The PDK used here is ASAP7 with modified .lib files: the timing, capacitance and power values were changed, while the .lef, .gds and wire RC files are unchanged. All results below are for the modified .lib, and differ from what the original PDK gives.

`config.mk`:
```
export PLATFORM = asap7
export DESIGN_NAME = axis_pgroup_packer_flat
export DESIGN_NICKNAME = d
export VERILOG_FILES = /design/src/rtl/axis_pgroup_packer_if.sv /design/src/rtl/axis_pgroup_packer.sv /design/src/flat_wrapper.sv
export SDC_FILE = /design/constraint.sdc
export NUM_CORES = 1
export LEC_CHECK = 0
export BC_NLDM_LIB_FILES = /design/modified/asap7sc7p5t_AO_RVT_FF_nldm_211120.lib /design/modified/asap7sc7p5t_INVBUF_RVT_FF_nldm_220122.lib /design/modified/asap7sc7p5t_OA_RVT_FF_nldm_211120.lib /design/modified/asap7sc7p5t_SIMPLE_RVT_FF_nldm_211120.lib /design/modified/asap7sc7p5t_SEQ_RVT_FF_nldm_220123.lib
export BUFFER_PORTS_ARGS = -buffer_cell BUFx4_ASAP7_75t_R
export CAP_MARGIN = 5
export CORE_MARGIN = 1
export CORE_UTILIZATION = 38
export CORNER = BC
export DETAILED_ROUTE_END_ITERATION = 8
export HOLD_SLACK_MARGIN = 2.0
export SLEW_MARGIN = 20
export SYNTH_ARGS = -nofsm -noshare
export SYNTH_HDL_FRONTEND = slang
export SYNTH_SLANG_ARGS = --single-unit
```
`constraint.sdc`:
```
# times in ps, capacitances in fF
create_clock -name clk -period 154 [get_ports clk]
set_input_delay 15.4 -clock clk [delete_from_list [all_inputs] [get_ports clk]]
set_output_delay 15.4 -clock clk [all_outputs]
set_load 5 [all_outputs]
```
`src/rtl/axis_pgroup_packer_if.sv`:
```
// axis_pgroup_packer_if: pixel-word input and AXI-Stream pixel-group output bundle.
interface axis_pgroup_packer_if #(
    parameter int IN_DATA_W    = 64,
    parameter int IP_DATA_W    = 256,
    parameter int AXIS_TID_W   = 2,
    parameter int AXIS_TDEST_W = 1
);
    logic [IN_DATA_W-1:0]    s_data_i;
    logic                    s_valid_i;
    logic                    s_ready_o;
    logic [AXIS_TID_W-1:0]   m_tid_o;
    logic [AXIS_TDEST_W-1:0] m_tdest_o;
    logic [IP_DATA_W-1:0]    m_tdata_o;
    logic [IP_DATA_W/8-1:0]  m_tkeep_o;
    logic [IP_DATA_W/8-1:0]  m_tstrb_o;
    logic                    m_tlast_o;
    logic                    m_tvalid_o;
    logic                    m_tready_i;
    logic                    frame_done_o;

    modport master (
        input  s_data_i, s_valid_i, m_tready_i,
        output s_ready_o, m_tid_o, m_tdest_o, m_tdata_o, m_tkeep_o, m_tstrb_o,
               m_tlast_o, m_tvalid_o, frame_done_o
    );

    modport slave (
        output s_data_i, s_valid_i, m_tready_i,
        input  s_ready_o, m_tid_o, m_tdest_o, m_tdata_o, m_tkeep_o, m_tstrb_o,
               m_tlast_o, m_tvalid_o, frame_done_o
    );
endinterface

```
`src/rtl/axis_pgroup_packer.sv`:
```
// axis_pgroup_packer: packs narrow pixel words into wide groups with per-frame TDEST rotation.
module axis_pgroup_packer #(
    parameter int IN_DATA_W    = 64,
    parameter int IP_AMT       = 1,
    parameter int IP_DATA_W    = 256,
    parameter int PG_PER_FRAME = 1200,
    parameter int AXIS_TID_W   = 2,
    parameter int AXIS_TID_VAL = 0,
    parameter int AXIS_TDEST_W = (IP_AMT > 1) ? $clog2(IP_AMT) : 1
) (
    input  logic                 clk,
    input  logic                 rst,
    input  logic                 clear_i,
    axis_pgroup_packer_if.master bus
);
    localparam int RATIO = IP_DATA_W / IN_DATA_W;
    localparam int WC_W  = $clog2(RATIO);
    localparam int PG_W  = (PG_PER_FRAME > 1) ? $clog2(PG_PER_FRAME) : 1;
    localparam int ASM_W = IP_DATA_W - IN_DATA_W;

    logic [WC_W-1:0]         word_cnt_q, word_cnt_d;
    logic [PG_W-1:0]         pg_cnt_q, pg_cnt_d;
    logic [AXIS_TDEST_W-1:0] dest_cnt_q, dest_cnt_d;
    logic [ASM_W-1:0]        asm_q, asm_d;
    logic [IP_DATA_W-1:0]    tdata_q, tdata_d;
    logic [AXIS_TDEST_W-1:0] tdest_q, tdest_d;
    logic                    tlast_q, tlast_d;
    logic                    tvalid_q, tvalid_d;
    logic                    done_q, done_d;
    logic                    s_ready, accept, last_word, complete, pg_last, dest_last;

    always_comb begin
        last_word  = word_cnt_q == WC_W'(RATIO - 1);
        pg_last    = pg_cnt_q == PG_W'(PG_PER_FRAME - 1);
        dest_last  = dest_cnt_q == AXIS_TDEST_W'(IP_AMT - 1);
        // a completing word may enter while the old group drains this cycle
        s_ready    = ~rst & ~clear_i & ~(last_word & tvalid_q & ~bus.m_tready_i);
        accept     = bus.s_valid_i & s_ready;
        complete   = accept & last_word;
        word_cnt_d = clear_i ? '0 : !accept ? word_cnt_q : last_word ? '0 : word_cnt_q + 1'b1;
        pg_cnt_d   = clear_i ? '0 : !complete ? pg_cnt_q : pg_last ? '0 : pg_cnt_q + 1'b1;
        dest_cnt_d = !(complete & pg_last) ? dest_cnt_q : dest_last ? '0 : dest_cnt_q + 1'b1;
        asm_d      = asm_q;
        for (int i = 0; i < RATIO - 1; i++)
            if (accept && word_cnt_q == WC_W'(i)) asm_d[i*IN_DATA_W +: IN_DATA_W] = bus.s_data_i;
        tvalid_d   = complete | (tvalid_q & ~bus.m_tready_i);
        tdata_d    = complete ? {bus.s_data_i, asm_q} : tdata_q;
        tdest_d    = complete ? dest_cnt_q : tdest_q;
        tlast_d    = complete ? pg_last : tlast_q;
        done_d     = tvalid_q & bus.m_tready_i & tlast_q;
    end

    always_ff @(posedge clk) begin
        if (rst) begin
            word_cnt_q <= '0;
            pg_cnt_q   <= '0;
            dest_cnt_q <= '0;
            asm_q      <= '0;
            tdata_q    <= '0;
            tdest_q    <= '0;
            tlast_q    <= 1'b0;
            tvalid_q   <= 1'b0;
            done_q     <= 1'b0;
        end else begin
            word_cnt_q <= word_cnt_d;
            pg_cnt_q   <= pg_cnt_d;
            dest_cnt_q <= dest_cnt_d;
            asm_q      <= asm_d;
            tdata_q    <= tdata_d;
            tdest_q    <= tdest_d;
            tlast_q    <= tlast_d;
            tvalid_q   <= tvalid_d;
            done_q     <= done_d;
        end
    end

    assign bus.s_ready_o    = s_ready;
    assign bus.m_tid_o      = AXIS_TID_W'(AXIS_TID_VAL);
    assign bus.m_tdest_o    = tdest_q;
    assign bus.m_tdata_o    = tdata_q;
    assign bus.m_tkeep_o    = '1;
    assign bus.m_tstrb_o    = '1;
    assign bus.m_tlast_o    = tlast_q;
    assign bus.m_tvalid_o   = tvalid_q;
    assign bus.frame_done_o = done_q;
endmodule

```
`src/flat_wrapper.sv`:
```
// flat-port wrapper written by rule: the top's interface ports become plain ports
module axis_pgroup_packer_flat 
#(
    parameter int IN_DATA_W    = 64,
    parameter int IP_AMT       = 1,
    parameter int IP_DATA_W    = 256,
    parameter int PG_PER_FRAME = 1200,
    parameter int AXIS_TID_W   = 2,
    parameter int AXIS_TID_VAL = 0,
    parameter int AXIS_TDEST_W = (IP_AMT > 1) ? $clog2(IP_AMT) : 1
)
  (clk, rst, clear_i, bus_s_data_i, bus_s_valid_i, bus_m_tready_i, bus_s_ready_o, bus_m_tid_o, bus_m_tdest_o, bus_m_tdata_o, bus_m_tkeep_o, bus_m_tstrb_o, bus_m_tlast_o, bus_m_tvalid_o, bus_frame_done_o);
  axis_pgroup_packer_if #(.IN_DATA_W(IN_DATA_W), .IP_DATA_W(IP_DATA_W), .AXIS_TID_W(AXIS_TID_W), .AXIS_TDEST_W(AXIS_TDEST_W)) bus_i ();
  input  logic clk;
  input  logic rst;
  input  logic clear_i;
  input wire logic [$bits(bus_i.s_data_i)-1:0] bus_s_data_i;
  input wire logic [$bits(bus_i.s_valid_i)-1:0] bus_s_valid_i;
  input wire logic [$bits(bus_i.m_tready_i)-1:0] bus_m_tready_i;
  output wire logic [$bits(bus_i.s_ready_o)-1:0] bus_s_ready_o;
  output wire logic [$bits(bus_i.m_tid_o)-1:0] bus_m_tid_o;
  output wire logic [$bits(bus_i.m_tdest_o)-1:0] bus_m_tdest_o;
  output wire logic [$bits(bus_i.m_tdata_o)-1:0] bus_m_tdata_o;
  output wire logic [$bits(bus_i.m_tkeep_o)-1:0] bus_m_tkeep_o;
  output wire logic [$bits(bus_i.m_tstrb_o)-1:0] bus_m_tstrb_o;
  output wire logic [$bits(bus_i.m_tlast_o)-1:0] bus_m_tlast_o;
  output wire logic [$bits(bus_i.m_tvalid_o)-1:0] bus_m_tvalid_o;
  output wire logic [$bits(bus_i.frame_done_o)-1:0] bus_frame_done_o;
  assign bus_i.s_data_i = bus_s_data_i;
  assign bus_i.s_valid_i = bus_s_valid_i;
  assign bus_i.m_tready_i = bus_m_tready_i;
  assign bus_s_ready_o = bus_i.s_ready_o;
  assign bus_m_tid_o = bus_i.m_tid_o;
  assign bus_m_tdest_o = bus_i.m_tdest_o;
  assign bus_m_tdata_o = bus_i.m_tdata_o;
  assign bus_m_tkeep_o = bus_i.m_tkeep_o;
  assign bus_m_tstrb_o = bus_i.m_tstrb_o;
  assign bus_m_tlast_o = bus_i.m_tlast_o;
  assign bus_m_tvalid_o = bus_i.m_tvalid_o;
  assign bus_frame_done_o = bus_i.frame_done_o;
  axis_pgroup_packer #(.IN_DATA_W(IN_DATA_W), .IP_AMT(IP_AMT), .IP_DATA_W(IP_DATA_W), .PG_PER_FRAME(PG_PER_FRAME), .AXIS_TID_W(AXIS_TID_W), .AXIS_TID_VAL(AXIS_TID_VAL), .AXIS_TDEST_W(AXIS_TDEST_W)) u_core (.clk(clk), .rst(rst), .clear_i(clear_i), .bus(bus_i));
endmodule
```
`asap7_excerpts/config.mk`:
```
# Excerpt of asap7/config.mk
# The design's config.mk overrides what is set with ?=.
export DONT_USE_CELLS          = *x1p*_ASAP7* *xp*_ASAP7*
export DONT_USE_CELLS          += SDF* ICG*
export PLACE_DENSITY ?= 0.60
export MIN_ROUTING_LAYER       ?= M2
export MIN_CLK_ROUTING_LAYER   ?= M4
export MAX_ROUTING_LAYER       ?= M7
```
`asap7_excerpts/tech.lef`:
```
# Excerpt of asap7/lef/asap7_tech_1x_201209.lef
LAYER M2
  TYPE ROUTING ;
  DIRECTION HORIZONTAL ;
  WIDTH 0.018 ;
  PITCH 0.045 0.036 ;
END M2
LAYER M3
  TYPE ROUTING ;
  DIRECTION VERTICAL ;
  PITCH 0.036 ;
  WIDTH 0.018 ;
END M3
LAYER M4
  TYPE ROUTING ;
  DIRECTION HORIZONTAL ;
  PITCH 0.048 ;
  WIDTH 0.024 ;
END M4
LAYER M5
  TYPE ROUTING ;
  DIRECTION VERTICAL ;
  PITCH 0.048 ;
  WIDTH 0.024 ;
END M5
LAYER M6
  TYPE ROUTING ;
  DIRECTION HORIZONTAL ;
  PITCH 0.064 ;
  WIDTH 0.032 ;
END M6
LAYER M7
  TYPE ROUTING ;
  DIRECTION VERTICAL ;
  PITCH 0.064 ;
  WIDTH 0.032 ;
  TYPE ROUTING ;
  DIRECTION VERTICAL ;
END M7
# Excerpt of asap7/lef/asap7sc7p5t_28_R_1x_220121a.lef
SITE asap7sc7p5t
  CLASS CORE ;
  SIZE 0.054 BY 0.270 ;
END asap7sc7p5t
```
`asap7_excerpts/setRC.tcl`:
```
# Excerpt of asap7/setRC.tcl
# kohm/um and fF/um, for estimates until the routed wires are extracted.
set_layer_rc -layer M2 -resistance 4.62311E-02 -capacitance 1.84542E-01
set_layer_rc -layer M3 -resistance 3.63251E-02 -capacitance 1.53955E-01
set_layer_rc -layer M4 -resistance 2.03083E-02 -capacitance 1.89434E-01
set_layer_rc -layer M5 -resistance 1.93005E-02 -capacitance 1.71593E-01
set_layer_rc -layer M6 -resistance 1.18619E-02 -capacitance 1.76146E-01
set_layer_rc -layer M7 -resistance 1.25311E-02 -capacitance 1.47030E-01
set_wire_rc -signal -resistance 3.23151E-02 -capacitance 1.73323E-01
set_wire_rc -clock -resistance 5.13971E-02 -capacitance 1.44549E-01
```
`asap7_excerpts/modified/cells.lib`:
```
/* Modified .lib (not the original ASAP7 values) */
/* Excerpt of the modified library that the flow read. It holds, for a selection of cell families,
   the type with the most total area after synthesis of the first run. It also covers part of the
   worst setup path after synthesis of the first run. Delay tables are given for some arcs of that
   path, cut to the rows and columns near its slews and loads. Of an arc's conditions, only those
   that set its delay on the path are kept. The other tables are samples, cut to their first index
   points. Units and nominal conditions, the same in each file, are given once. Other cells,
   attributes and tables are omitted. */
/* /design/modified/asap7sc7p5t_AO_RVT_FF_nldm_211120.lib (modified) */
library (asap7sc7p5t_AO_RVT_FF_nldm_211120) {
  delay_model : table_lookup;
  capacitive_load_unit (1,ff);
  leakage_power_unit : "1pW";
  time_unit : "1ps";
  voltage_unit : "1V";
  nom_voltage : 0.77;
  lu_table_template (delay_template_7x7_x1) {
    variable_1 : input_net_transition;
    variable_2 : total_output_net_capacitance;
  }
  cell (AO21x1_ASAP7_75t_R) {
    area : 0.08748;
    leakage_power () {
      value : 95.1375;
    }
    pin (Y) {
      direction : output;
      function : "(A1 * A2) + (B)";
      timing () {
        related_pin : "A1";
        timing_sense : positive_unate;
        timing_type : combinational;
        cell_rise (delay_template_7x7_x1) {
          index_1 ("5, 10, 20");
          index_2 ("0.72, 1.44, 2.88");
          values ( \
            "11.198, 13.2638, 16.9639", \
            "11.9953, 14.0645, 17.7597", \
            "13.3155, 15.4225, 19.157" \
          );
        }
      }
    }
    pin (A1) {
      direction : input;
      capacitance : 0.79361;
    }
    pin (A2) {
      direction : input;
      capacitance : 0.811741;
    }
    pin (B) {
      direction : input;
      capacitance : 0.812113;
    }
  }
}
/* /design/modified/asap7sc7p5t_INVBUF_RVT_FF_nldm_220122.lib (modified) */
library (asap7sc7p5t_INVBUF_RVT_FF_nldm_211120) {
  lu_table_template (delay_template_7x7_x1) {
    variable_1 : input_net_transition;
    variable_2 : total_output_net_capacitance;
  }
  cell (BUFx2_ASAP7_75t_R) {
    area : 0.0729;
    leakage_power () {
      value : 76.5412;
    }
    pin (Y) {
      direction : output;
      function : "A";
    }
    pin (A) {
      direction : input;
      capacitance : 0.773236;
    }
  }
  cell (BUFx4f_ASAP7_75t_R) {
    area : 0.11664;
    pin (Y) {
      direction : output;
      function : "A";
      timing () {
        related_pin : "A";
        timing_sense : positive_unate;
        timing_type : combinational;
        cell_fall (delay_template_7x7_x1) {
          index_1 ("10, 20");
          index_2 ("11.52, 23.04");
          values ( \
            "13.7118, 18.3845", \
            "15.743, 20.3883" \
          );
        }
      }
    }
    pin (A) {
      direction : input;
      capacitance : 1.46053;
    }
  }
  cell (INVx1_ASAP7_75t_R) {
    area : 0.04374;
    leakage_power () {
      value : 27.7238;
    }
    pin (Y) {
      direction : output;
      function : "!A";
      timing () {
        related_pin : "A";
        timing_sense : negative_unate;
        timing_type : combinational;
        cell_rise (delay_template_7x7_x1) {
          index_1 ("5, 10");
          index_2 ("0.72, 1.44");
          values ( \
            "4.47881, 6.18182", \
            "5.75337, 7.632" \
          );
        }
      }
    }
    pin (A) {
      direction : input;
      capacitance : 0.847808;
    }
  }
}
/* /design/modified/asap7sc7p5t_OA_RVT_FF_nldm_211120.lib (modified) */
library (asap7sc7p5t_OA_RVT_FF_nldm_211120) {
  lu_table_template (delay_template_7x7_x1) {
    variable_1 : input_net_transition;
    variable_2 : total_output_net_capacitance;
  }
  power_lut_template (power_template_7x7_x1) {
    variable_1 : input_transition_time;
    variable_2 : total_output_net_capacitance;
  }
  cell (OA211x2_ASAP7_75t_R) {
    area : 0.11664;
    leakage_power () {
      value : 137.338;
    }
    pin (Y) {
      direction : output;
      function : "(A1 * B * C) + (A2 * B * C)";
      timing () {
        related_pin : "B";
        timing_sense : positive_unate;
        timing_type : combinational;
        when : "(A1 * !A2 * C)";
        cell_rise (delay_template_7x7_x1) {
          index_1 ("10, 20, 40");
          index_2 ("1.44, 2.88");
          values ( \
            "19.5344, 22.2061", \
            "21.52, 24.1922", \
            "24.6269, 27.3218" \
          );
        }
      }
      internal_power () {
        related_pin : "C";
        when : "(!A1 * A2 * B)";
        rise_power (power_template_7x7_x1) {
          index_1 ("5, 10");
          index_2 ("1.44, 2.88, 5.76");
          values ( \
            "0.195916, 0.201037, 0.20892", \
            "0.194099, 0.199047, 0.206998" \
          );
        }
      }
    }
    pin (A1) {
      direction : input;
      capacitance : 0.643988;
    }
    pin (A2) {
      direction : input;
      capacitance : 0.678799;
    }
    pin (B) {
      direction : input;
      capacitance : 0.52005;
    }
    pin (C) {
      direction : input;
      capacitance : 0.532241;
    }
  }
}
/* /design/modified/asap7sc7p5t_SIMPLE_RVT_FF_nldm_211120.lib (modified) */
library (asap7sc7p5t_SIMPLE_RVT_FF_nldm_250407) {
  lu_table_template (delay_template_7x7) {
    variable_1 : input_net_transition;
    variable_2 : total_output_net_capacitance;
  }
  power_lut_template (power_template_7x7) {
    variable_1 : input_transition_time;
    variable_2 : total_output_net_capacitance;
  }
  cell (AND2x2_ASAP7_75t_R) {
    area : 0.08748;
    cell_leakage_power : 76.7672;
    leakage_power () {
      value : 76.7672;
    }
    pin (Y) {
      direction : output;
      function : "(A * B)";
    }
    pin (A) {
      direction : input;
      capacitance : 0.576838;
    }
    pin (B) {
      direction : input;
      capacitance : 0.588551;
    }
  }
  cell (AND4x2_ASAP7_75t_R) {
    area : 0.11664;
    pin (Y) {
      direction : output;
      function : "(A * B * C * D)";
      timing () {
        related_pin : "D";
        timing_sense : positive_unate;
        timing_type : combinational;
        cell_rise (delay_template_7x7) {
          index_1 ("5, 10, 20");
          index_2 ("2.88, 5.76");
          values ( \
            "31.0421, 36.6357", \
            "31.6977, 37.2893", \
            "32.7936, 38.3832" \
          );
        }
      }
    }
    pin (A) {
      direction : input;
      capacitance : 0.669985;
    }
    pin (B) {
      direction : input;
      capacitance : 0.625915;
    }
    pin (C) {
      direction : input;
      capacitance : 0.623594;
    }
    pin (D) {
      direction : input;
      capacitance : 0.64168;
    }
  }
  cell (NAND2x1_ASAP7_75t_R) {
    area : 0.08748;
    cell_leakage_power : 70.1019;
    leakage_power () {
      value : 70.1019;
    }
    pin (Y) {
      direction : output;
      function : "(!A) + (!B)";
      internal_power () {
        related_pin : "B";
        rise_power (power_template_7x7) {
          index_1 ("5, 10, 20");
          index_2 ("0.72, 1.44, 2.88");
          values ( \
            "0.217553, 0.237856, 0.256433", \
            "0.198421, 0.216036, 0.236525", \
            "0.191658, 0.202196, 0.216333" \
          );
        }
      }
    }
    pin (A) {
      direction : input;
      capacitance : 1.0574;
    }
    pin (B) {
      direction : input;
      capacitance : 1.05894;
    }
  }
  cell (NAND2x2_ASAP7_75t_R) {
    area : 0.1458;
    pin (Y) {
      direction : output;
      function : "(!A) + (!B)";
      timing () {
        related_pin : "B";
        timing_sense : negative_unate;
        timing_type : combinational;
        cell_fall (delay_template_7x7) {
          index_1 ("20, 40");
          index_2 ("2.88, 5.76");
          values ( \
            "10.6132, 14.6833", \
            "13.052, 18.4591" \
          );
        }
      }
    }
    pin (A) {
      direction : input;
      capacitance : 2.05711;
    }
    pin (B) {
      direction : input;
      capacitance : 2.17732;
    }
  }
  cell (NOR2x1_ASAP7_75t_R) {
    area : 0.08748;
    cell_leakage_power : 52.2951;
    leakage_power () {
      value : 52.2951;
    }
    pin (Y) {
      direction : output;
      function : "(!A * !B)";
      timing () {
        related_pin : "A";
        timing_sense : negative_unate;
        timing_type : combinational;
        cell_rise (delay_template_7x7) {
          index_1 ("5, 10, 20");
          index_2 ("0.72, 1.44");
          values ( \
            "4.87375, 6.23068", \
            "5.74918, 7.14942", \
            "6.87701, 8.54648" \
          );
        }
      }
    }
    pin (A) {
      direction : input;
      capacitance : 1.40538;
    }
    pin (B) {
      direction : input;
      capacitance : 1.42441;
    }
  }
  cell (OR3x1_ASAP7_75t_R) {
    area : 0.08748;
    cell_leakage_power : 109.21;
    leakage_power () {
      value : 109.21;
    }
    pin (Y) {
      direction : output;
      function : "(A) + (B) + (C)";
    }
    pin (A) {
      direction : input;
      capacitance : 0.738675;
    }
    pin (B) {
      direction : input;
      capacitance : 0.692901;
    }
    pin (C) {
      direction : input;
      capacitance : 0.730283;
    }
  }
  cell (OR4x1_ASAP7_75t_R) {
    area : 0.10206;
    pin (Y) {
      direction : output;
      function : "(A) + (B) + (C) + (D)";
      timing () {
        related_pin : "A";
        timing_sense : positive_unate;
        timing_type : combinational;
        cell_rise (delay_template_7x7) {
          index_1 ("20, 40");
          index_2 ("0.72, 1.44, 2.88");
          values ( \
            "9.03897, 10.4614, 13.1037", \
            "10.674, 12.096, 14.7502" \
          );
        }
      }
    }
    pin (A) {
      direction : input;
      capacitance : 0.742331;
    }
    pin (B) {
      direction : input;
      capacitance : 0.693419;
    }
    pin (C) {
      direction : input;
      capacitance : 0.691937;
    }
    pin (D) {
      direction : input;
      capacitance : 0.712401;
    }
  }
  cell (TIEHIx1_ASAP7_75t_R) {
    area : 0.04374;
    cell_leakage_power : 0.934034;
    leakage_power () {
      value : 0.934034;
    }
    pin (H) {
      direction : output;
      function : "1";
    }
  }
  cell (XOR2x2_ASAP7_75t_R) {
    area : 0.16038;
    cell_leakage_power : 141.948;
    leakage_power () {
      value : 141.948;
    }
    pin (Y) {
      direction : output;
      function : "(A * !B) + (!A * B)";
      timing () {
        related_pin : "A";
        timing_sense : non_unate;
        timing_type : combinational;
        cell_rise (delay_template_7x7) {
          index_1 ("5, 10");
          index_2 ("1.44, 2.88");
          values ( \
            "18.542, 20.6172", \
            "19.7198, 21.7983" \
          );
        }
      }
    }
    pin (A) {
      direction : input;
      capacitance : 1.36428;
    }
    pin (B) {
      direction : input;
      capacitance : 1.48198;
    }
  }
}
/* /design/modified/asap7sc7p5t_SEQ_RVT_FF_nldm_220123.lib (modified) */
library (asap7sc7p5t_SEQ_RVT_FF_nldm_220123) {
  lu_table_template (delay_template_7x7) {
    variable_1 : input_net_transition;
    variable_2 : total_output_net_capacitance;
  }
  power_lut_template (passive_power_template_7x1) {
    variable_1 : input_transition_time;
  }
  cell (DFFHQNx1_ASAP7_75t_R) {
    area : 0.2916;
    leakage_power () {
      value : 111.517;
    }
    pin (QN) {
      direction : output;
      function : "IQN";
      timing () {
        related_pin : "CLK";
        timing_sense : non_unate;
        timing_type : rising_edge;
        cell_rise (delay_template_7x7) {
          index_1 ("5, 10, 20");
          index_2 ("5.76, 11.52");
          values ( \
            "31.5062, 41.2408", \
            "32.4577, 42.2002", \
            "34.0312, 43.7649" \
          );
        }
      }
    }
    pin (CLK) {
      direction : input;
      capacitance : 0.751694;
      internal_power () {
        when : "(!D * !QN)";
        fall_power (passive_power_template_7x1) {
          index_1 ("5, 10");
          values ( \
            "0.47446, 0.47063" \
          );
        }
      }
    }
    pin (D) {
      direction : input;
      capacitance : 0.894744;
    }
    ff (IQN,IQNN) {
      clocked_on : "CLK";
      next_state : "!D";
    }
  }
}
```
(results with the modified .lib)
**Cells and area after synthesis of the first run, for the excerpt's cell types**

Cells by type:

| cell type | number | total area (µm²) |
|---|---|---|
| DFFHQNx1 | 464 | 135.302 |
| OA211x2 | 321 | 37.441 |
| NAND2x1 | 260 | 22.745 |
| INVx1 | 398 | 17.409 |
| OR3x1 | 196 | 17.146 |
| BUFx2 | 214 | 15.601 |
| AO21x1 | 128 | 11.197 |
| OR4x1 | 9 | 0.919 |
| AND2x2 | 6 | 0.525 |
| XOR2x2 | 2 | 0.321 |
| NOR2x1 | 3 | 0.262 |
| NAND2x2 | 1 | 0.146 |
| AND4x2 | 1 | 0.117 |
| BUFx4f | 1 | 0.117 |
| TIEHIx1 | 1 | 0.044 |
| types not in the excerpt (14) | 32 | 3.558 |
| total | 2037 | 262.848 |

**Worst setup path after synthesis of the first run, arc by arc**

Ideal clock, no wire load.

- Path kind: register to register
- Clock arrival at the launching flip-flop: 0.0 ps

Arcs:

| cell type | timing arc | edge in and out | input slew (ps) | load (fF) | arc delay (ps) |
|---|---|---|---|---|---|
| DFFHQNx1 | CLK to QN | rise to rise | 0.0 | 6.42 | 31.7 |
| OR4x1 | A to Y | rise to rise | 27.9 | 1.23 | 10.7 |
| AND4x2 | D to Y | rise to rise | 6.8 | 4.45 | 34.3 |
| NAND2x2 | B to Y | rise to fall | 22.3 | 3.16 | 11.3 |
| BUFx4f | A to Y | fall to fall | 14.7 | 12.77 | 15.2 |
| BUFx6f | A to Y | fall to fall | 12.9 | 10.59 | 12.2 |
| NAND2x1 | B to Y | fall to rise | 8.4 | 0.52 | 7.0 |
| OA211x2 | B to Y | rise to rise | 10.3 | 0.89 | 18.6 |

- Arrival: 140.9 ps
- Data required time: 144.7 ps
- Path slack: 3.8 ps

(results with the modified .lib)
==> results.toml, run 1 <==
[timing]
tightest_slew_ps = 149
fin_tns_setup_ps = -15.8
fmax_mhz = 6390
rsz0062_at_grt = "yes"
setup_violations = 17
min_period_ps = 156
finalCritPeriodShare_pct = 102
drv_slew = 0
fin_worst_skew_ps = 7.46
fin_ws_ps = -2.46
maxSlewHeadroom_pct = 53.4
hold_viol = 0

[min_path]
hp-class = "in -> reg"

[cells_and_area]
final-seq-area_um2 = 135
final_nets = 2675
utilization_pct = 48.6
antenna_cells = 0
drive_above_1_share_pct = 42.0
fillCellCount = 3386
multiInputGateArea_um2 = 94.3
area_growth_pct = 27.0
layoutNonFillerInstCount = 2863

[clock_tree]
cts_sinks = 464
clockRootBuffer = "BUFx8"
cts_buffers = 22
insertion_delay_ps = 53
path_clk_slew_ps = 18
cts_tree = "done"
h-tree-depth = 1
clockBufferDepth = 3

[synth]
syn_area_um2 = 263
synth_common_cells = "464 x DFFHQNx1, 398 x INVx1, 321 x OA211x2"
yosys_warnings = 1
syn_avg_cell_area_um2 = 0.129
synth_area_leaders = "DFFHQNx1 51%, OA211x2 14%, NAND2x1 8.7%"
ys_ff_latch = 464
yosysUniqueCellTypes = 29
yosysTopAreaCellShare_pct = 51.5
yosysMostFrequentCell = "DFFHQNx1"
synth_area_leader_cell = "DFFHQNx1"
ys_seq_area_share_pct = 51.5
synth_cells = 2037
ys_async_sr_fraction_pct = 0
synthFlopType = "DFFHQNx1"

[drt]
wl_per_cell_um = 2.21
drc_errors = 0
drtIter0Drc = 466
vias = 19300
final_antenna_net_count = 0
drt_wl_total_um = 6320
dr.pass1.iters = 4
viasPerCell = 6.73

[worst_setup_path]
crit_slowest_cell = "OA211x2"
crit_path_start_kind = "primary input"
worstSetupPathType = "in -> reg"
max_stage_delay_ps = 50
cp_max_fo = 61
worstPathRequired_ps = 200
cp_data_arrival_time_ps = 202
crit_top_cell = "BUFx6f"
worstSetupEndpointType = "flip-flop"
path_cells = "BUFx4 > BUFx6f > INVx4 > BUFx6f > OA211x2"

[global_route]
grt_pass1_wl_um = 9530
first_global_vias = 17900
grt_use_total_pct = 9.07
grtUsagem2_pct = 21.8
grt_use_m4_pct = 2.31
overflow = 0
grt_max_degree = 62
top_usage_layer = "M2"
grt_util_m3_pct = 17.8

[floorplanning]
die_h_um = 28.3
dieArea_um2 = 801
rows = 97
num_io_pins = 396
core-area_um2 = 687
initial_utilization_pct = 38.2
die_w_um = 28.3

[power]
power_frac_seq_pct = 47.1
p_total_mw = 6.42
ir_worst_vdd_mv = 11.2
clkPwrFrac_pct = 45.5
switchingPower_mw = 2.47
power.density_nw_per_um2 = 19200
internal_power_mw = 3.95
combPwrFrac_pct = 7.4
swShare_pct = 38.5
power_leakage_nw = 233

[run_status]
violations = "setup timing"
status = "complete, but fails checks"

[placement]
port_buffers = 328
gp_congestion = 0.546
post-dp-hpwl_um = 4250
dp_cells = 2547

[run]
cap_violations = 0
==> power groups by stage <==
stage | registers, mW | clock network (mW) | logic (mW)
after detailed placement | 3.13 | 0 | 0.364
after global routing | 3.03 | 3.07 | 0.497
final | 3.03 | 2.92 | 0.472
after CTS | 3.03 | 2.95 | 0.462
after floorplan | 3.12 | 0 | 0.273
after global placement | 3.13 | 0 | 0.363
==> per-stage QoR <==
stage / area (um^2) / worst slack (ps) / hold slack [ps]
after global placement: 301 / -3.43 / 33.9
after global routing: 334 / -11.7 / 2.96
final: 334 / -2.46 / 3.23
after floorplan: 266 / 3.78 / 21.9
after CTS: 329 / 0.0865 / 2.00
after detailed placement: 301 / -7.30 / 33.3
==> worst paths after layout <==
path / startpoint / to / slack, ps / cells past startpoint
worst max-delay path: rst / u_core.bus.m_tdata_o[138]$_SDFFE_PP0P_ / -2 / 5
worst min-delay path: bus_s_data_i[53] / u_core.asm_q[181]$_SDFFE_PP0P_ / 3 / 5
worst max register to register: u_core.word_cnt_q[0]$_SDFFE_PP0P_ / u_core.asm_q[102]$_SDFFE_PP0P_ / -2 / 7
worst min register to register: u_core.bus.m_tlast_o$_SDFFE_PP0P_ / u_core.bus.frame_done_o$_SDFF_PP0_ / 30 / 2
==> state kept, by name, summed over array words and instances, names as in the netlist <==
signal,flops
u_core.asm_q,192
u_core.bus.frame_done_o,1
u_core.bus.m_tdata_o,256
u_core.bus.m_tlast_o,1
u_core.bus.m_tvalid_o,1
u_core.pg_cnt_q,11
u_core.word_cnt_q,2
==> layer usage <==
layer | vias up | wire [um]
M3 | 1122 | 2900
M5 | 0 | 272
M7 | - | 0
M4 | 258 | 582
M2 | 10300 | 2560
M6 | 0 | 0
M1 | 7579 | -
==> worst max-delay path, delay by kind of cell <==
kind	cells	cell delay, ps
compound gates	1	50
buf+inv	4	72
==> cells in the final DEF (no fill, tap or decap), types with 9 or more instances in the layout <==
cell type / netlist / final
DFFHQNx1: 464 / 463
BUFx12f: 0 / 16
OR4x1: 9 / 9
BUFx6f: 5 / 42
BUFx4: 0 / 330
BUFx16f: 0 / 20
BUFx2: 214 / 258
OR3x1: 196 / 195
NAND2x2: 1 / 16
BUFx4f: 1 / 10
OA211x2: 321 / 321
NAND2x1: 260 / 245
INVx1: 398 / 396
TIEHIx1: 1 / 64
AO21x1: 128 / 128
BUFx3: 3 / 54
==> cell families after synthesis <==
| kind of cell | count (synthesis) | synth area share (%) |
|---|---|---|
| DFF | 464 | 51.5 |
| buffers and inverters | 621 | 13.0 |
| other | 2 | 0.0333 |
| AOI/OAI and AO/OA | 457 | 18.9 |
| xor gates and xnor gates | 4 | 0.250 |
| and+or+nand+nor | 489 | 16.4 |
==> cell type report <==
| class | instances | area share [%] |
|---|---|---|
| Timing Repair Buffer | 703 | 20.4 |
| Clock inverter | 8 | 0.293 |
| Tap cell | 243 | 2.12 |
| Inverter | 398 | 5.23 |
| Sequential cell | 464 | 40.5 |
| Tie cell | 67 | 0.878 |
| Multi-Input combinational cell | 950 | 28.3 |
| Clock buffer | 30 | 2.30 |
==> repair_timing <==
item | in CTS | in global routing
pin swaps | 2 | 21
hold buffers | 257 | 0
setup endpoints to repair | 81 | 169
endpoints found under the hold margin | 264 | 0
gates cloned | 0 | 5
setup buffers | 5 | 13
gates resized for setup | 1 | 54
No activity file was read; power rests on OpenSTA's default activity.
==> inputs of run 2 (changes only) <==
--- a/config.mk
+++ b/config.mk
@@ -13,6 +13,7 @@
 export CORNER = BC
 export DETAILED_ROUTE_END_ITERATION = 8
 export HOLD_SLACK_MARGIN = 2.0
+export MAX_ROUTING_LAYER = M5
 export SLEW_MARGIN = 20
 export SYNTH_ARGS = -nofsm -noshare
 export SYNTH_HDL_FRONTEND = slang
(results with the modified .lib)
==> results.toml, run 2 (same netlist as run 1, synthesis figures left out) <==
[run_status]
status = "complete, but fails checks"
violations = "setup timing"

[clock_tree]
clockBufferDepth = 3
insertion_delay_ps = 58
h-tree-depth = 1
clockRootBuffer = "BUFx8"
cts_buffers = 22
cts_sinks = 464
path_clk_slew_ps = 19
cts_tree = "done"

[worst_setup_path]
cp_max_fo = 19
reg2regPathDepth = 8
worstSetupPathType = "reg -> reg"
cp_data_arrival_time_ps = 210
timing.reg2reg.setup_slack_ps = -7
worstReg2RegStart = "u_core.word_cnt_q[1]$_SDFFE_PP0P_"
crit_start = "u_core.word_cnt_q[1]$_SDFFE_PP0P_"
reg2reg_to = "u_core.asm_q[18]$_SDFFE_PP0P_"
worstPathRequired_ps = 203
crit_path_start_kind = "flip-flop"
worstSetupEndpointType = "flip-flop"
crit_end = "u_core.asm_q[18]$_SDFFE_PP0P_"

[floorplanning]
core-area_um2 = 687
rows = 97
die_w_um = 28.3
die_h_um = 28.3
dieArea_um2 = 801
num_io_pins = 396
initial_utilization_pct = 38.2

[cells_and_area]
final_cell_mix = "464 x DFFHQNx1, 396 x INVx1, 338 x BUFx4"
final_common_cell = "DFFHQNx1"
largest_reg_flops = 256
drive_above_1_share_pct = 43.5
fillCellCount = 3341
antenna_cells = 0
finalInstanceArea_um2 = 339
area_growth_pct = 29.2
final_nets = 2708
layoutNonFillerInstCount = 2895

[placement]
dpl_cell_area_um2 = 301
gp_congestion = 0.605
place_ws_ps = -4.44
dp_cells = 2538
post-dp-hpwl_um = 4280
port_buffers = 328

[drt]
wl_per_cell_um = 2.28
viasPerCell = 6.67
drtIter0Drc = 509
final_antenna_net_count = 0
dr.pass1.iters = 4
vias = 19300
drt_wl_total_um = 6590
drc_errors = 0

[global_route]
first_global_vias = 17400
overflow = 0
grt_max_degree = 85
grt_use_total_pct = 11.9
grt_pass1_wl_um = 9540

[timing]
fmax_mhz = 6210
finalCritPeriodShare_pct = 105
drv_slew = 0
whs_ps = 4.66
maxSlewHeadroom_pct = 34.4
hold_viol = 0
rsz0062_at_grt = "yes"
fin_ws_ps = -7.15
min_period_ps = 161
fin_worst_skew_ps = 8.15
tightest_slew_ps = 210
setup_violations = 33

[run]
cap_violations = 0

[power]
power.density_nw_per_um2 = 18900
p_total_mw = 6.41
ir_worst_vdd_mv = 10.7
power_leakage_nw = 241

[min_path]
hp-class = "in -> reg"
-- run 2: metrics by stage --
stage / utilization [%] / TNS, ps
finish: 49.4 / -67.3
global route: 49.4 / -465
CTS: 47.9 / 0
detailed placement: 43.7 / -64.4
global placement: 43.7 / 0
floorplan: - / 0
-- run 2: routing by layer --
| metal | up-vias | wire length, um | GRT usage, % |
|---|---|---|---|
| M1 | 7643 | - | - |
| M2 | 10400 | 2730 | 22.3 |
| M3 | 1048 | 3050 | 18.0 |
| M4 | 270 | 528 | 1.93 |
| M5 | 0 | 280 | 2.36 |
| M6 | 0 | 0 | - |
| M7 | - | 0 | - |
-- run 2: how the worst min path moves through the flow --
stage               slack (ps)                               from  cells past startpoint                                  to
floorplan                   22                    bus_s_data_i[0]                      1        u_core.asm_q[0]$_SDFFE_PP0P_
global placement            34  u_core.bus.m_tlast_o$_SDFFE_PP0P_                      2  u_core.bus.frame_done_o$_SDFF_PP0_
detailed placement          33  u_core.bus.m_tlast_o$_SDFFE_PP0P_                      2  u_core.bus.frame_done_o$_SDFF_PP0_
CTS                          2                   bus_s_data_i[18]                      5      u_core.asm_q[146]$_SDFFE_PP0P_
global route                 3                    bus_s_data_i[9]                      5        u_core.asm_q[9]$_SDFFE_PP0P_
finish                       5                   bus_s_data_i[18]                      5      u_core.asm_q[146]$_SDFFE_PP0P_
-- run 2: what timing repair did --
item	in CTS	in global routing
hold buffers	277	0
hold endpoints to repair	261	0
setup buffers	1	26
gates resized for setup	1	111
setup endpoints to repair	16	137
cloned	0	21
pin swaps	1	37
-- run 2: final cells by class --
cell class                 count  area (um^2)  area share (%)
sequential                   464          135            39.9
multi-input combinational    950         95.5            28.1
timing repair buffer         736         72.9            21.5
inverter                     398         17.5            5.15
clock buffer                  31         7.74            2.28
tap                          243         7.09            2.09
tie                           67         2.93           0.863
clock inverter                 6        0.569           0.167
-- run 2: worst max-delay path, stage by stage (launching register included) --
cell and delay [ps]:
DFFHQNx1 25, BUFx3 12, AND4x2 32, BUFx10 14, BUFx6f 17, OR3x1 10, INVx1 5, AO21x1 14
BUFx2 9
-- run 2: power breakdown --
part / total [mW] / internal, mW / leakage (nW) / switching [mW]
clock: 2.90 / 0.814 / 7.01 / 2.09
sequential: 3.03 / 2.99 / 56.6 / 0.0378
combinational: 0.478 / 0.147 / 177 / 0.331
==> inputs of run 3 (changes only) <==
--- a/config.mk
+++ b/config.mk
@@ -7,7 +7,6 @@
 export LEC_CHECK = 0
 export BC_NLDM_LIB_FILES = /design/modified/asap7sc7p5t_AO_RVT_FF_nldm_211120.lib /design/modified/asap7sc7p5t_INVBUF_RVT_FF_nldm_220122.lib /design/modified/asap7sc7p5t_OA_RVT_FF_nldm_211120.lib /design/modified/asap7sc7p5t_SIMPLE_RVT_FF_nldm_211120.lib /design/modified/asap7sc7p5t_SEQ_RVT_FF_nldm_220123.lib
 export BUFFER_PORTS_ARGS = -buffer_cell BUFx4_ASAP7_75t_R
-export CAP_MARGIN = 5
 export CORE_MARGIN = 1
 export CORE_UTILIZATION = 38
 export CORNER = BC
@@ -18,3 +17,4 @@
 export SYNTH_ARGS = -nofsm -noshare
 export SYNTH_HDL_FRONTEND = slang
 export SYNTH_SLANG_ARGS = --single-unit
+export TNS_END_PERCENT = 10
(results with the modified .lib)
==> results.toml, run 3 (same netlist as run 1, synthesis figures left out) <==
[run_status]
status = "complete, but fails checks"
violations = "setup timing"

[worst_setup_path]
timing.reg2reg.setup_slack_ps = -4
crit_top_cell = "BUFx3"
max_stage_delay_ps = 25
worstSetupEndpointType = "flip-flop"
worstPathRequired_ps = 202
cp_max_fo = 22
cp_data_arrival_time_ps = 206
worstPathBufferInverterCount = 4
worstSetupPathType = "reg -> reg"
crit_slowest_cell = "OR4x2"
path_cells = "BUFx3 > OR4x2 > BUFx3 > BUFx3 > BUFx6f > OR3x1 > OA211x2"
crit_path_start_kind = "flip-flop"
crit_family = "simple AND/OR/NAND/NOR gates"

[min_path]
hp-class = "in -> reg"

[placement]
port_buffers = 328
post-dp-hpwl_um = 4280
gp_congestion = 0.605
dpl_cell_area_um2 = 301

[power]
power.density_nw_per_um2 = 19000
swShare_pct = 38.3
switchingPower_mw = 2.45
p_total_mw = 6.40
clkPwrFrac_pct = 45.3
power_frac_seq_pct = 47.3
internal_power_mw = 3.95
combPwrFrac_pct = 7.4
ir_worst_vdd_mv = 10.7
power_leakage_nw = 236

[global_route]
grt_pass1_wl_um = 9540
grt_use_total_pct = 11.9
first_global_vias = 17400
overflow = 0
grt_max_degree = 85

[cells_and_area]
largest_reg_flops = 256
multiInputGateArea_um2 = 95.0
area_growth_pct = 28.1
finalInstanceArea_um2 = 337
drive_above_1_share_pct = 42.9
antenna_cells = 0
final_nets = 2696
final-seq-area_um2 = 135
final_common_cell = "DFFHQNx1"
final_cell_mix = "464 x DFFHQNx1, 396 x INVx1, 333 x BUFx4"
fillCellCount = 3335

[timing]
maxSlewHeadroom_pct = 29.1
fin_tns_setup_ps = -55.7
setup_violations = 34
min_period_ps = 158
fmax_mhz = 6320
finalCritPeriodShare_pct = 103
rsz0062_at_grt = "yes"
fin_worst_skew_ps = 7.88
hold_viol = 0
fin_ws_ps = -4.33
tightest_slew_ps = 227
drv_slew = 0

[clock_tree]
h-tree-depth = 1
insertion_delay_ps = 57
clockRootBuffer = "BUFx8"
cts_tree = "done"
path_clk_slew_ps = 23
cts_sinks = 464
clockBufferDepth = 3
cts_buffers = 22

[floorplanning]
die_w_um = 28.3
num_io_pins = 396
core-area_um2 = 687
rows = 97
dieArea_um2 = 801
die_h_um = 28.3
initial_utilization_pct = 38.2

[run]
cap_violations = 0

[drt]
drt_wl_total_um = 6470
wl_per_cell_um = 2.24
dr.pass1.iters = 4
drc_errors = 0
final_antenna_net_count = 0
drtIter0Drc = 441
vias = 19200
viasPerCell = 6.65
run 3: changes by cell type in the layout (fill, tap and decap cells not counted), moves of 3 or more:
cell,previous run,this run
NAND2x1,224,233
BUFx2,277,280
BUFx10,4,1
BUFx12f,18,13
NAND2x2,37,28
BUFx4,338,333
BUFx4f,12,8
run 3: metal layers:
metal | up-vias | track usage [%] | wire length, um | share of wire [%]
M1 | 7619 | - | - | -
M2 | 10200 | 22.3 | 2710 | 42
M3 | 1046 | 18.0 | 2960 | 46
M4 | 270 | 1.93 | 519 | 8.0
M5 | 0 | 2.36 | 277 | 4.3
M6 | 0 | - | 0 | 0
M7 | - | - | 0 | 0
run 3: area by class of cell:
| class | instances | share of cell area, % |
|---|---|---|
| Multi-Input combinational cell | 950 | 28.2 |
| Clock buffer | 31 | 2.30 |
| Tap cell | 243 | 2.11 |
| Sequential cell | 464 | 40.2 |
| Inverter | 398 | 5.19 |
| Timing Repair Buffer | 724 | 21.0 |
| Tie cell | 67 | 0.871 |
| Clock inverter | 6 | 0.169 |
run 3: per-stage QoR:
step | std cells | hold WS, ps | setup slack [ps] | utilization [%]
after global placement | 2538 | 33.7 | 0.456 | 43.7
after CTS | 2853 | 2.13 | 0.188 | 47.9
final | 2883 | 4.93 | -4.33 | 49.0
after detailed placement | 2538 | 33.3 | -4.44 | 43.7
after global routing | 2883 | 2.68 | -9.31 | 49.0
after floorplan | 2102 | 21.9 | 3.78 | -
run 3: worst reg2reg max path: stages (launching register included):
cell and delay [ps]:
DFFHQNx1 24, BUFx3 12, OR4x2 25, BUFx3 11
BUFx3 10, BUFx6f 9, OR3x1 38, OA211x2 23
run 3: power by group through the flow:
stage          registers, mW  clock network [mW]  logic (mW)
3_3_place_gp            3.13                   0       0.364
4_1_cts                 3.03                2.92       0.469
5_1_grt                 3.03                3.04       0.497
2_1_floorplan           3.12                   0       0.273
3_5_place_dp            3.13                   0       0.366
6_report                3.03                2.90       0.473
run 3: timing repair:
item	4_1_cts	5_1_grt
hold endpoints to repair	261	0
pin swaps	1	37
endpoints found under the setup margin	16	137
hold buffers	277	0
resized for setup	1	82
cloned	0	12
setup buffers	1	18
run 3: final timing paths:
check / from / to / cells past startpoint
worst max-delay path: u_core.word_cnt_q[1]$_SDFFE_PP0P_ / u_core.bus.m_tdata_o[210]$_SDFFE_PP0P_ / 7
worst max register to register: u_core.word_cnt_q[1]$_SDFFE_PP0P_ / u_core.bus.m_tdata_o[210]$_SDFFE_PP0P_ / 7
worst min-delay path: bus_s_data_i[11] / u_core.asm_q[11]$_SDFFE_PP0P_ / 5
worst min register to register: u_core.asm_q[154]$_SDFFE_PP0P_ / u_core.bus.m_tdata_o[154]$_SDFFE_PP0P_ / 2
